==> config.mk <==
export PLATFORM = asap7
export DESIGN_NAME = serial_addsub_flat
export DESIGN_NICKNAME = d
export VERILOG_FILES = /design/src/rtl/serial_addsub_if.sv /design/src/rtl/serial_addsub.sv /design/src/flat_wrapper.sv
export SDC_FILE = /design/constraint.sdc
export NUM_CORES = 1
export LEC_CHECK = 0
export ABC_AREA = 0
export BUFFER_PORTS_ARGS = -buffer_cell BUFx4_ASAP7_75t_R
export CORE_MARGIN = 1.2
export CORE_UTILIZATION = 45
export CORNER = WC
export CTS_BUF_LIST = BUFx8_ASAP7_75t_R
export DETAILED_ROUTE_END_ITERATION = 16
export PLACE_DENSITY_LB_ADDON = 0.08
export SYNTH_ARGS = -nofsm -noshare
export SYNTH_HDL_FRONTEND = slang
export SYNTH_SLANG_ARGS = --single-unit
==> constraint.sdc <==
# times in ps, capacitances in fF
create_clock -name clk -period 300 [get_ports clk]
set_input_delay 30 -clock clk [delete_from_list [all_inputs] [get_ports clk]]
set_output_delay 30 -clock clk [all_outputs]
set_load 1 [all_outputs]
==> src/rtl/serial_addsub_if.sv <==
// Start/ack handshake and result bundle for serial_addsub.
// Master drives the operands and en; the slave (the adder) returns the result and status.
interface serial_addsub_if #(
  parameter int WIDTH = 8
);
  logic             en;
  logic             sub;
  logic [WIDTH-1:0] a;
  logic [WIDTH-1:0] b;
  logic [WIDTH-1:0] out;
  logic             cout;
  logic             ovf;
  logic             busy;
  logic             done;

  modport master (
    output en, sub, a, b,
    input  out, cout, ovf, busy, done
  );

  modport slave (
    input  en, sub, a, b,
    output out, cout, ovf, busy, done
  );
endinterface

==> src/rtl/serial_addsub.sv <==
// Digit-serial add/subtract, DIGIT bits per cycle; done rises WIDTH/DIGIT edges after the start.
// No backpressure: en starts in IDLE, en acknowledges in DONE; operands are captured once.
module serial_addsub #(
  parameter int WIDTH = 8,
  parameter int DIGIT = 1
) (
  input logic            clk,
  input logic            rst,
  serial_addsub_if.slave bus
);
  localparam int NDIG = WIDTH / DIGIT;
  localparam int CW   = $clog2(NDIG + 1);

  typedef enum logic [1:0] {
    IDLE = 2'd0,
    RUN  = 2'd1,
    DONE = 2'd2
  } state_t;

  state_t           state;
  state_t           state_nxt;
  logic [WIDTH-1:0] a_reg;
  logic [WIDTH-1:0] b_reg;
  logic [WIDTH-1:0] out_reg;
  logic             carry;
  logic             cout_reg;
  logic             ovf_reg;
  logic [CW-1:0]    count;
  logic [DIGIT:0]   s;
  logic             c_msb;
  logic             last;

  // Carry into the digit's top bit is recovered from its sum bit and the two operand bits.
  always_comb begin
    s     = {1'b0, a_reg[DIGIT-1:0]} + {1'b0, b_reg[DIGIT-1:0]} + {{DIGIT{1'b0}}, carry};
    c_msb = s[DIGIT-1] ^ a_reg[DIGIT-1] ^ b_reg[DIGIT-1];
    last  = (count == CW'(NDIG - 1));
  end

  always_ff @(posedge clk) begin
    if (rst) begin
      state <= IDLE;
    end else begin
      state <= state_nxt;
    end
  end

  always_comb begin
    state_nxt = state;
    case (state)
      IDLE:    if (bus.en) state_nxt = RUN;
      RUN:     if (last) state_nxt = DONE;
      DONE:    if (bus.en) state_nxt = IDLE;
      default: state_nxt = IDLE;
    endcase
  end

  always_ff @(posedge clk) begin
    if (rst) begin
      a_reg    <= '0;
      b_reg    <= '0;
      out_reg  <= '0;
      carry    <= 1'b0;
      count    <= '0;
      cout_reg <= 1'b0;
      ovf_reg  <= 1'b0;
    end else begin
      case (state)
        IDLE: begin
          if (bus.en) begin
            a_reg    <= bus.a;
            b_reg    <= bus.sub ? ~bus.b : bus.b;
            carry    <= bus.sub;
            out_reg  <= '0;
            count    <= '0;
            cout_reg <= 1'b0;
            ovf_reg  <= 1'b0;
          end
        end
        RUN: begin
          // Sum digits enter at the MSB end so the result is aligned after NDIG shifts.
          out_reg <= (out_reg >> DIGIT) | (WIDTH'(s[DIGIT-1:0]) << (WIDTH - DIGIT));
          a_reg   <= a_reg >> DIGIT;
          b_reg   <= b_reg >> DIGIT;
          carry   <= s[DIGIT];
          count   <= count + CW'(1);
          if (last) begin
            cout_reg <= s[DIGIT];
            ovf_reg  <= c_msb ^ s[DIGIT];
          end
        end
        default: ;
      endcase
    end
  end

  assign bus.out  = out_reg;
  assign bus.cout = cout_reg;
  assign bus.ovf  = ovf_reg;
  assign bus.busy = (state == RUN);
  assign bus.done = (state == DONE);
endmodule

==> src/flat_wrapper.sv <==
// flat-port wrapper written by rule: the top's interface ports become plain ports
module serial_addsub_flat 
#(
  parameter int WIDTH = 8,
  parameter int DIGIT = 1
)
  (clk, rst, bus_en, bus_sub, bus_a, bus_b, bus_out, bus_cout, bus_ovf, bus_busy, bus_done);
  serial_addsub_if #(.WIDTH(WIDTH)) bus_i ();
  input logic clk;
  input logic rst;
  input wire logic [$bits(bus_i.en)-1:0] bus_en;
  input wire logic [$bits(bus_i.sub)-1:0] bus_sub;
  input wire logic [$bits(bus_i.a)-1:0] bus_a;
  input wire logic [$bits(bus_i.b)-1:0] bus_b;
  output wire logic [$bits(bus_i.out)-1:0] bus_out;
  output wire logic [$bits(bus_i.cout)-1:0] bus_cout;
  output wire logic [$bits(bus_i.ovf)-1:0] bus_ovf;
  output wire logic [$bits(bus_i.busy)-1:0] bus_busy;
  output wire logic [$bits(bus_i.done)-1:0] bus_done;
  assign bus_i.en = bus_en;
  assign bus_i.sub = bus_sub;
  assign bus_i.a = bus_a;
  assign bus_i.b = bus_b;
  assign bus_out = bus_i.out;
  assign bus_cout = bus_i.cout;
  assign bus_ovf = bus_i.ovf;
  assign bus_busy = bus_i.busy;
  assign bus_done = bus_i.done;
  serial_addsub #(.WIDTH(WIDTH), .DIGIT(DIGIT)) u_core (.clk(clk), .rst(rst), .bus(bus_i));
endmodule
==> summary.md, run 1 <==
| Metric | Value |
|---|---|
| Status | `finished with violations` |
| Failing checks | `setup timing` |
| Slew headroom | `0.581` |
| CP max-delay cell | `DFFHQNx1` |
| Initial core utilization | `0.466` |
| Diode count | `0` |
| Fin util | `0.624` |
| Share of layout cells above drive strength 1 | `0.468` |
| Iteration-0 DRC Markers | `36` |
| Detailed Route WL | `roughly 450 um` |
| Power per cell area | `approximately 8500 mW/mm^2` |
| Number of global-route vias before repair | `about 1800` |
| Vias | `between 1500 and 2000` |
| Area of the mapped netlist | `23.3 sq um` |
| CP cell instances | `INVx4, NAND2x2, INVx5, BUFx12f, AO221x1, AOI21x1` |
| Cts bufs inserted | `5` |
| Crit path from | `u_core.state[0]` |
| Clk pin slew, worst setup/hold paths | `about 20 ps` |
| Lkg Pwr | `just over 400 nW` |
| GR Overflow Total | `0` |
| Final ANT Viol Nets | `0` |
| Async set-reset flop share out of synthesis | `0` |
| IO buf count | `31` |
| Flops & latches, synth | `33` |
| Worst slack at placement | `-14.2 ps` |
| M4 WL | `roughly 34 um` |
| Worst skew pair latency | `67 ps` |
| CTS tree | `done` |
| Clock sink count | `33` |
| Yosys warns | `1` |
| Row Count | `26` |
| Tot GR Track Use | `0.0664` |
| Fin nets | `240` |
| H-tree depth | `2` |
| M2 WL | `roughly 180 um` |
| Final Cell Area | `between 30 and 40 sq um` |
| Layout Skew | `between 3 and 4 ps` |
| Pin count of the biggest net entering global routing | `25` |
| Top_reg_cell synth | `DFFHQNx1` |
| Die Wd | `9.60 um` |
| Root Buffer | `BUFx8` |
| DP Area | `between 20 and 30 sq um` |
| Routability cong. | `0.514` |
| Endpoints failing hold | `0` |
| Routed vias/inst | `6.18` |
| FF-to-FF Start | `u_core.state[0]` |
| # fillers | `264` |
| Die area | `between 90 and 100 sq um` |
| Critical path arrival | `around 360 ps` |
| Register area share after synthesis | `0.412` |
| Crit. End Element | `flip-flop` |
| Post-Syn Area per Cell | `~0.14 sq um` |
| Layout overhead on the synthesized area | `33.7%` |
| Distinct cells, synth | `33` |
| Slew Limit Fails | `0` |
| Layout Cells excl Fill | `between 200 and 300` |
| Hold Crit Start | `rst` |
| Core Footprint | `~50 sq um` |
| # IOs | `32` |
| Setup WS post-layout | `-18.1 ps` |
| Hold buffer count at cts | `0` |
| Final setup viols | `31` |
| DR top layer | `M5` |
| Dpl cells | `254` |
| Worst Path Required | `approximately 350 ps` |
| Syn Inst Count | `around 170` |
| Peak VDD IR | `around 0.0025 V` |
| Crit path max fanout | `9` |
| Hold Path Stages | `2` |
| Tcrit/Tclk final | `1.06` |
| Syn_nets | `186` |
| Worst Setup Start Kind | `flip-flop` |
| Drt drc | `0` |
| Router iterations before antenna repair | `4` |
| DP HPWL | `between 300 and 400 um` |
| Max Clock Freq | `3140 MHz` |
| Critical path class | `flip-flop to flip-flop` |
| Minimum clock period | `around 320 ps` |
| M3 WL | `about 220 um` |
| Min-Delay Path Class | `input pin to flip-flop` |
| RSZ-0062 raised after global routing | `true` |
| Worst Tran Pin Value | `between 100 and 150 ps` |
| First-pass GRT wire length | `761 um` |
| Critical Path Max Stage Delay | `between 100 and 150 ps` |
| CTS max path bufs | `2` |
| Die H | `9.60 um` |
| Routed WL per cell | `1.66 um` |
| R2R cell count | `6` |
| Max_cap viols | `0` |
[worst max-delay path, delay by kind of cell (launching register included)]
kind,cells,cell delay [ps]
simple gates,1,33
flops,1,106
compound gates,2,73
buf+inv,3,82
[power by group]
| group | switching, mW | internal, mW |
|---|---|---|
| registers | 0.00451 | 0.111 |
| logic | 0.0219 | 0.0285 |
| clock network | 0.0365 | 0.0623 |
[worst paths after layout]
check | end | slack, ps
setup / recovery | u_core.b_reg[4] | -18
hold / removal | u_core.count[3] | 16
setup reg to reg | u_core.b_reg[4] | -18
hold reg to reg | u_core.b_reg[6] | 78
[cell usage after synthesis (2+ instances only)]
| master | n | share of area |
|---|---|---|
| XNOR2x2 | 8 | 0.055 |
| DFFHQNx1 | 33 | 0.41 |
| BUFx3 | 2 | 0.0075 |
| INVx1 | 24 | 0.045 |
| AO221x1 | 14 | 0.087 |
| NAND2x1 | 3 | 0.011 |
| AND3x1 | 3 | 0.011 |
| OR3x1 | 6 | 0.022 |
| AND2x2 | 10 | 0.037 |
| OA21x2 | 6 | 0.026 |
| AOI21x1 | 16 | 0.080 |
| OA211x2 | 3 | 0.015 |
| OAI21x1 | 2 | 0.010 |
| AO32x1 | 7 | 0.035 |
| BUFx2 | 8 | 0.025 |
| OR4x1 | 2 | 0.0087 |
| AO21x1 | 2 | 0.0075 |
[through the flow]
| stage | total power [mW] | TNS [ps] | hold WS (ps) |
|---|---|---|---|
| 2_1_floorplan | 0.152 | -198 | 45.7 |
| 3_3_place_gp | 0.163 | -27.1 | 75.7 |
| 3_5_place_dp | 0.164 | -119 | 77.6 |
| 4_1_cts | 0.266 | -282 | 14.5 |
| 5_1_grt | 0.273 | -743 | 15.6 |
| 6_report | 0.266 | -359 | 15.5 |
[layer usage]
layer,vias up,global-route usage
M1,683,-
M2,891,0.134
M3,86,0.134
M4,22,0.0327
M5,0,0.0227
M6,0,0
M7,-,0
[cell families (layout without fill, tap and decap cells)]
kind of cell | after synthesis | after routing | share of synthesized area
AO/OA/AOI/OAI | 54 | 54 | 0.289
XOR/XNOR | 9 | 9 | 0.0618
adder cells (fa/ha/maj) | 1 | 1 | 0.00874
buffers and inverters | 39 | 94 | 0.108
flip-flops | 33 | 33 | 0.412
AND/OR/NAND/NOR | 29 | 29 | 0.120
[layout make-up]
cell class	instances	area [sq um]	share of cell area
clock inverter	1	0.0583	0.00187
clock buffer	7	1.22	0.0393
inverter	26	1.24	0.0397
tap	52	1.52	0.0486
multi-input combinational	93	11.3	0.364
timing repair buffer	60	6.20	0.199
sequential	33	9.62	0.308
[timing repair]
item	4_1_cts	5_1_grt
setup buffers	9	0
cloned	1	0
pin swaps	8	1
setup endpoints to repair	18	33
gates resized for setup	22	1
[layout by cell type, fill, tap and decap left out, types with 6 or more instances in the layout]
cell type,n
DFFHQNx1,33
BUFx4,29
INVx1,24
AOI21x1,16
AO221x1,14
BUFx2,12
AND2x2,10
BUFx6f,9
BUFx3,9
XNOR2x2,8
AO32x1,7
BUFx8,7
OR3x1,6
OA21x2,6
Note: power is estimated with default switching activity, not from simulation.
==> run 2: changes to the inputs <==
==> constraint.sdc (replaced) <==
# times in ps, capacitances in fF
create_clock -name clk -period 300 [get_ports clk]
set_input_delay 15 -clock clk [delete_from_list [all_inputs] [get_ports clk]]
set_output_delay 15 -clock clk [all_outputs]
set_load 1 [all_outputs]
==> run 2 against run 1 <==
  * The flow still finishes with violations (setup timing)
  * Largest cell class unchanged
  * Critical endpoint is now u_core.a_reg[3]
  * Setup slack better by 17 ps
  * Flip-flop and latch count stayed put
  * Clock-buffer cell count shrank 1
  * Highest routed layer unchanged
  * Wire length shrank 4.2%
==> summary.md, run 2 (synthesized netlist as in run 1, its figures left out) <==
| Metric | Value |
|---|---|
| Endpoints failing hold | `0 (unchanged)` |
| FF-to-FF Start | `u_core.state[0] (unchanged)` |
| Diode count | `0 (unchanged)` |
| Slew headroom | `0.598 (was 0.581)` |
| Layout Skew | `2.44 ps (was 3.08 ps)` |
| Critical path arrival | `347 ps (was 364 ps)` |
| Row Count | `26 (unchanged)` |
| Worst skew pair latency | `65 ps (was 67 ps)` |
| Max Clock Freq | `3320 MHz (was 3140 MHz)` |
| Tcrit/Tclk final | `1.00 (was 1.06)` |
| Dpl cells | `253 (was 254)` |
| Core Footprint | `50.0 sq um (unchanged)` |
| Worst Path Required | `345 ps (was 346 ps)` |
| Share of layout cells above drive strength 1 | `0.459 (was 0.468)` |
| Fin util | `0.619 (was 0.624)` |
| CP cell instances | `BUFx3, AND3x4, BUFx6f, AO221x1, AOI21x1 (was INVx4, NAND2x2, INVx5, BUFx12f, AO221x1, AOI21x1)` |
| Peak VDD IR | `0.00249 V (was 0.00247 V)` |
| GR Overflow Total | `0 (unchanged)` |
| RSZ-0062 raised after global routing | `true (unchanged)` |
| Root Buffer | `BUFx8 (unchanged)` |
| Reg2Reg Setup Slack | `-1 ps (was -18 ps)` |
| Status | `finished with violations (unchanged)` |
| Final Cell Area | `31.0 sq um (was 31.2 sq um)` |
| Cts bufs inserted | `5 (unchanged)` |
| Hold buffer count at cts | `0 (unchanged)` |
| # fillers | `258 (was 264)` |
| # IOs | `32 (unchanged)` |
| Routability cong. | `0.521 (was 0.514)` |
| Minimum clock period | `301 ps (was 318 ps)` |
| Slew Limit Fails | `0 (unchanged)` |
| Routed vias/inst | `6.18 (about the same)` |
| CTS tree | `done (unchanged)` |
| Die Wd | `9.60 um (unchanged)` |
| Reg area | `9.62 sq um (unchanged)` |
| CTS max path bufs | `2 (unchanged)` |
| Crit. End Element | `flip-flop (unchanged)` |
| Worst Tran Pin Value | `129 ps (was 134 ps)` |
| Clk pin slew, worst setup/hold paths | `21 ps (was 20 ps)` |
| First-pass GRT wire length | `710 um (was 761 um)` |
| Vias | `1680 (was 1682)` |
| Initial core utilization | `0.466 (unchanged)` |
| Critical path class | `flip-flop to flip-flop (unchanged)` |
| Hold endpoint | `u_core.state[1] (was u_core.count[3])` |
| Fin nets | `241 (was 240)` |
| Power per cell area | `8160 mW/mm^2 (was 8510 mW/mm^2)` |
| R2R cell count | `5 (was 6)` |
| Clock sink count | `33 (unchanged)` |
| Lkg Pwr | `406 nW (was 412 nW)` |
| Worst Setup Start Kind | `flip-flop (unchanged)` |
| H-tree depth | `2 (unchanged)` |
| Final ANT Viol Nets | `0 (unchanged)` |
| Die area | `92.2 sq um (unchanged)` |
| DP HPWL | `313 um (was 320 um)` |
| Most common cell after layout, fill and taps aside | `DFFHQNx1 (unchanged)` |
| Hold Path Stages | `2 (unchanged)` |
| Routed WL per cell | `1.59 um (was 1.66 um)` |
| Min-Delay Path Class | `input pin to flip-flop (unchanged)` |
| IO buf count | `31 (unchanged)` |
| Setup TNS | `-2.38 ps (was -359 ps)` |
| CP max-delay cell | `DFFHQNx1 (unchanged)` |
| Router iterations before antenna repair | `3 (was 4)` |
| Final setup viols | `4 (was 31)` |
| Failing checks | `setup timing (unchanged)` |
| Critical R2R Capture | `u_core.a_reg[3] (was u_core.b_reg[4])` |
| Tot GR Track Use | `0.0605 (was 0.0664)` |
| Detailed Route WL | `433 um (was 452 um)` |
| Layout Cells excl Fill | `272 (unchanged)` |
| Setup WS post-layout | `-1.30 ps (was -18.1 ps)` |
| Hold Crit Start | `rst (unchanged)` |
| Drt drc | `0 (unchanged)` |
| Pin count of the biggest net entering global routing | `25 (unchanged)` |
| Total power draw | `253 uW (was 266 uW)` |
| Max_cap viols | `0 (unchanged)` |
| Die H | `9.60 um (unchanged)` |
| Iteration-0 DRC Markers | `25 (was 36)` |
| DP Area | `28.4 sq um (about the same)` |
| Multi-input gate area | `11.3 sq um (about the same)` |
| Crit path max fanout | `7 (was 9)` |
| Layout overhead on the synthesized area | `32.7% (was 33.7%)` |
| Most frequent cells in the layout | `DFFHQNx1, BUFx4, INVx1 (unchanged)` |
| Critical Path Max Stage Delay | `96 ps (was 106 ps)` |
| Number of global-route vias before repair | `1669 (was 1768)` |
==> run 2: how the worst max path moves through the flow <==
stage                    start               to
2_1_floorplan  u_core.state[0]  u_core.a_reg[3]
6_report       u_core.state[0]  u_core.a_reg[3]
3_5_place_dp   u_core.state[0]  u_core.count[0]
4_1_cts        u_core.state[1]   u_core.bus.ovf
5_1_grt        u_core.state[0]  u_core.count[2]
3_3_place_gp   u_core.state[0]  u_core.count[0]
==> run 2: worst max-delay path: cells and delay by family (launching register included) <==
kind / cells / cell delay (ps)
DFF: 1 / 96
buffers and inverters: 2 / 74
AOI/OAI and AO/OA: 2 / 69
and+or+nand+nor: 1 / 41
==> run 2: timing repair <==
item	CTS	global route
gates resized for setup	6	13
pin swaps	5	20
setup buffers	9	3
setup endpoints to repair	17	31
==> run 2: stage by stage <==
step                hold slack, ps  worst slack [ps]
detailed placement            72.2             -10.7
finish                       0.829             -1.30
floorplan                     30.7             -20.3
global placement              72.6             -3.02
CTS                           1.08             -11.8
global route                  2.32             -11.0
==> run 2: where the power goes <==
| part | leakage (nW) | internal [mW] | switching (mW) | total [mW] |
|---|---|---|---|---|
| clock network | 20.2 | 0.0535 | 0.0348 | 0.0883 |
| registers | 89.1 | 0.111 | 0.00439 | 0.116 |
| logic | 296 | 0.0270 | 0.0214 | 0.0486 |
| total | 406 | 0.192 | 0.0606 | 0.253 |
==> run 2: routing by layer <==
layer	part of all wire	routed length, um	global-route usage
M2	0.39	170	0.127
M3	0.48	206	0.118
M4	0.076	33	0.0277
M5	0.048	21	0.0231
M6	0	0	0
M7	0	0	0
==> run 2: final cells by class <==
| class | count | share of cell area |
|---|---|---|
| multi-input combinational | 93 | 0.365 |
| timing repair buffer | 61 | 0.199 |
| clock inverter | 1 | 0.00141 |
| clock buffer | 6 | 0.0339 |
| sequential | 33 | 0.311 |
| tap | 52 | 0.0490 |
| inverter | 26 | 0.0410 |
==> run 3: changes to the inputs <==
--- a/config.mk
+++ b/config.mk
@@ -8,11 +8,12 @@
 export ABC_AREA = 0
 export BUFFER_PORTS_ARGS = -buffer_cell BUFx4_ASAP7_75t_R
 export CORE_MARGIN = 1.2
-export CORE_UTILIZATION = 45
+export CORE_UTILIZATION = 40
 export CORNER = WC
 export CTS_BUF_LIST = BUFx8_ASAP7_75t_R
 export DETAILED_ROUTE_END_ITERATION = 16
 export PLACE_DENSITY_LB_ADDON = 0.08
+export REMOVE_ABC_BUFFERS = 1
 export SYNTH_ARGS = -nofsm -noshare
 export SYNTH_HDL_FRONTEND = slang
 export SYNTH_SLANG_ARGS = --single-unit
==> run 3 against run 2 <==
  * The run still ends with setup timing unresolved
  * First-iteration DRC count is 24% lower
  * Total power shrank 0.29%
  * Via count up 1.1%
  * Sequential power about the same
  * Wire length increased by 3.0%
  * Sequential share of layout area decreased by 0.43 points
  * Largest power group unchanged
  * Highest routed layer unchanged
==> summary.md, run 3 (synthesized netlist as in run 1, its figures left out) <==
| Metric | Value |
|---|---|
| Status | `finished with violations (unchanged)` |
| Failing checks | `setup timing (unchanged)` |
| Routed vias/inst | `6.15 (was 6.18)` |
| Core Footprint | `55.1 sq um (was 50.0 sq um)` |
| Layout Skew | `3.01 ps (was 2.44 ps)` |
| Tot GR Track Use | `0.0583 (was 0.0605)` |
| Endpoints failing hold | `0 (unchanged)` |
| Worst Path Required | `347 ps (was 345 ps)` |
| Number of global-route vias before repair | `1659 (was 1669)` |
| Diode count | `0 (unchanged)` |
| Detailed Route WL | `446 um (was 433 um)` |
| R2R cell count | `6 (was 5)` |
| Cts bufs inserted | `5 (unchanged)` |
| Min-Delay Path Class | `input pin to flip-flop (unchanged)` |
| Die area | `101 sq um (was 92.2 sq um)` |
| Hold buffer count at cts | `0 (unchanged)` |
| Layout Cells excl Fill | `276 (was 272)` |
| Final setup viols | `24 (was 4)` |
| H-tree depth | `2 (unchanged)` |
| CTS tree | `done (unchanged)` |
| Pin count of the biggest net entering global routing | `25 (unchanged)` |
| Die H | `10.0 um (was 9.60 um)` |
| Iteration-0 DRC Markers | `19 (was 25)` |
| Critical path arrival | `362 ps (was 347 ps)` |
| Multi-input gate area | `11.3 sq um (about the same)` |
| Critical R2R Capture | `u_core.b_reg[7] (was u_core.a_reg[3])` |
| CTS max path bufs | `2 (unchanged)` |
| CP cell instances | `INVx4, BUFx6f, OAI21x1, BUFx3, OR4x1, NAND2x1 (was BUFx3, AND3x4, BUFx6f, AO221x1, AOI21x1)` |
| Row Count | `27 (was 26)` |
| Most frequent cells in the layout | `DFFHQNx1, BUFx4, INVx1 (unchanged)` |
| Most common cell after layout, fill and taps aside | `DFFHQNx1 (unchanged)` |
| Hold Crit Start | `bus_en (was rst)` |
| Max_cap viols | `0 (unchanged)` |
| First-pass GRT wire length | `756 um (was 710 um)` |
| Routability cong. | `0.518 (was 0.521)` |
| Hold Path Stages | `3 (was 2)` |
| Lkg Pwr | `421 nW (was 406 nW)` |
| Hold endpoint | `u_core.state[1] (unchanged)` |
| Worst Tran Pin Value | `118 ps (was 129 ps)` |
| Final ANT Viol Nets | `0 (unchanged)` |
| Worst skew pair latency | `67 ps (was 65 ps)` |
| CP max-delay cell | `DFFHQNx1 (unchanged)` |
| Minimum clock period | `314 ps (was 301 ps)` |
| Crit. End Element | `flip-flop (unchanged)` |
| Clock sink count | `33 (unchanged)` |
| Slew headroom | `0.632 (was 0.598)` |
| Slew Limit Fails | `0 (unchanged)` |
| Die Wd | `10.0 um (was 9.60 um)` |
| FF-to-FF Start | `u_core.state[0] (unchanged)` |
| Drt drc | `0 (unchanged)` |
| Fin util | `0.570 (was 0.619)` |
| Max Clock Freq | `3180 MHz (was 3320 MHz)` |
| Vias | `1698 (was 1680)` |
| Routed WL per cell | `1.62 um (was 1.59 um)` |
| # IOs | `32 (unchanged)` |
| Clk pin slew, worst setup/hold paths | `22 ps (was 21 ps)` |
| Layout overhead on the synthesized area | `34.5% (was 32.7%)` |
| IO buf count | `31 (unchanged)` |
| DP HPWL | `321 um (was 313 um)` |
| Reg2Reg Setup Slack | `-14 ps (was -1 ps)` |
| Critical path class | `flip-flop to flip-flop (unchanged)` |
| Dpl cells | `254 (was 253)` |
| Crit path max fanout | `4 (was 7)` |
| Worst Setup Start Kind | `flip-flop (unchanged)` |
| Initial core utilization | `0.424 (was 0.466)` |
| Worst slack at placement | `-7.04 ps (was -10.7 ps)` |
| Router iterations before antenna repair | `3 (unchanged)` |
| Critical Path Max Stage Delay | `96 ps (about the same)` |
| Root Buffer | `BUFx8 (unchanged)` |
| Power per cell area | `8030 mW/mm^2 (was 8160 mW/mm^2)` |
| GR Overflow Total | `0 (unchanged)` |
| RSZ-0062 raised after global routing | `true (unchanged)` |
| Share of layout cells above drive strength 1 | `0.459 (about the same)` |
| Tcrit/Tclk final | `1.05 (was 1.00)` |
| Fin nets | `242 (was 241)` |
| Reg area | `9.62 sq um (unchanged)` |
| Setup WS post-layout | `-14.2 ps (was -1.30 ps)` |
| # fillers | `283 (was 258)` |
| Peak VDD IR | `0.00212 V (was 0.00249 V)` |
[run 3: worst max-delay path by stage]
| stage | startpoint | to | slack, ps | depth (start not counted) |
|---|---|---|---|---|
| global placement | u_core.state[1] | u_core.b_reg[4] | -5 | 4 |
| detailed placement | u_core.b_reg[0] | u_core.bus.ovf | -7 | 5 |
| floorplan | u_core.state[0] | u_core.bus.out[0] | -114 | 4 |
| finish | u_core.state[0] | u_core.b_reg[7] | -14 | 6 |
| CTS | u_core.state[0] | u_core.b_reg[7] | -12 | 6 |
| global route | u_core.state[0] | u_core.bus.out[5] | -23 | 6 |
[run 3: cell type report]
cell class              instances  area share
clock buffers                   5      0.0279
inverters                      26      0.0395
multi-input cells              93       0.358
flip-flops and latches         33       0.306
clock inverters                 3     0.00650
repair buffers                 62       0.211
well taps                      54      0.0501
[run 3: repair_timing]
item,CTS,global route
endpoints found under the setup margin,19,29
pin swaps,12,4
setup buffers,12,2
gates resized for setup,13,9
[run 3: routing by layer]
metal  vias to the layer above  global-route usage  share of wire  routed length, um
M4                          18              0.0308          0.081                 36
M7                           -                   0              0                  0
M1                         687                   -              -                  -
M2                         911               0.121           0.39                175
M3                          82               0.113           0.49                219
M5                           0              0.0198          0.034                 15
M6                           0                   0              0                  0
[run 3: critical path: cells and delay by family, from the launching register on]
family | cells | cell delay, ps
AND/OR/NAND/NOR | 2 | 79
AO/OA/AOI/OAI | 1 | 27
flip-flops | 1 | 96
buffers and inverters | 3 | 93
[run 3: through the flow]
stage / setup TNS, ps / hold slack, ps / total power [mW] / cell area [sq um]
after floorplan: -1936 / 6.32 / 0.146 / 22.1
after global placement: -45.4 / 73.3 / 0.162 / 28.3
after detailed placement: -77.1 / 74.0 / 0.163 / 28.3
after CTS: -113 / 1.17 / 0.252 / 30.9
after global routing: -388 / 2.73 / 0.261 / 31.4
final: -130 / 2.07 / 0.252 / 31.4
[run 3: report_power, final]
part	internal [mW]	leakage, nW	switching, mW	total, mW
combinational	0.0291	313	0.0218	0.0512
clock	0.0469	19.3	0.0383	0.0852
sequential	0.111	89.1	0.00428	0.116
total	0.187	421	0.0644	0.252
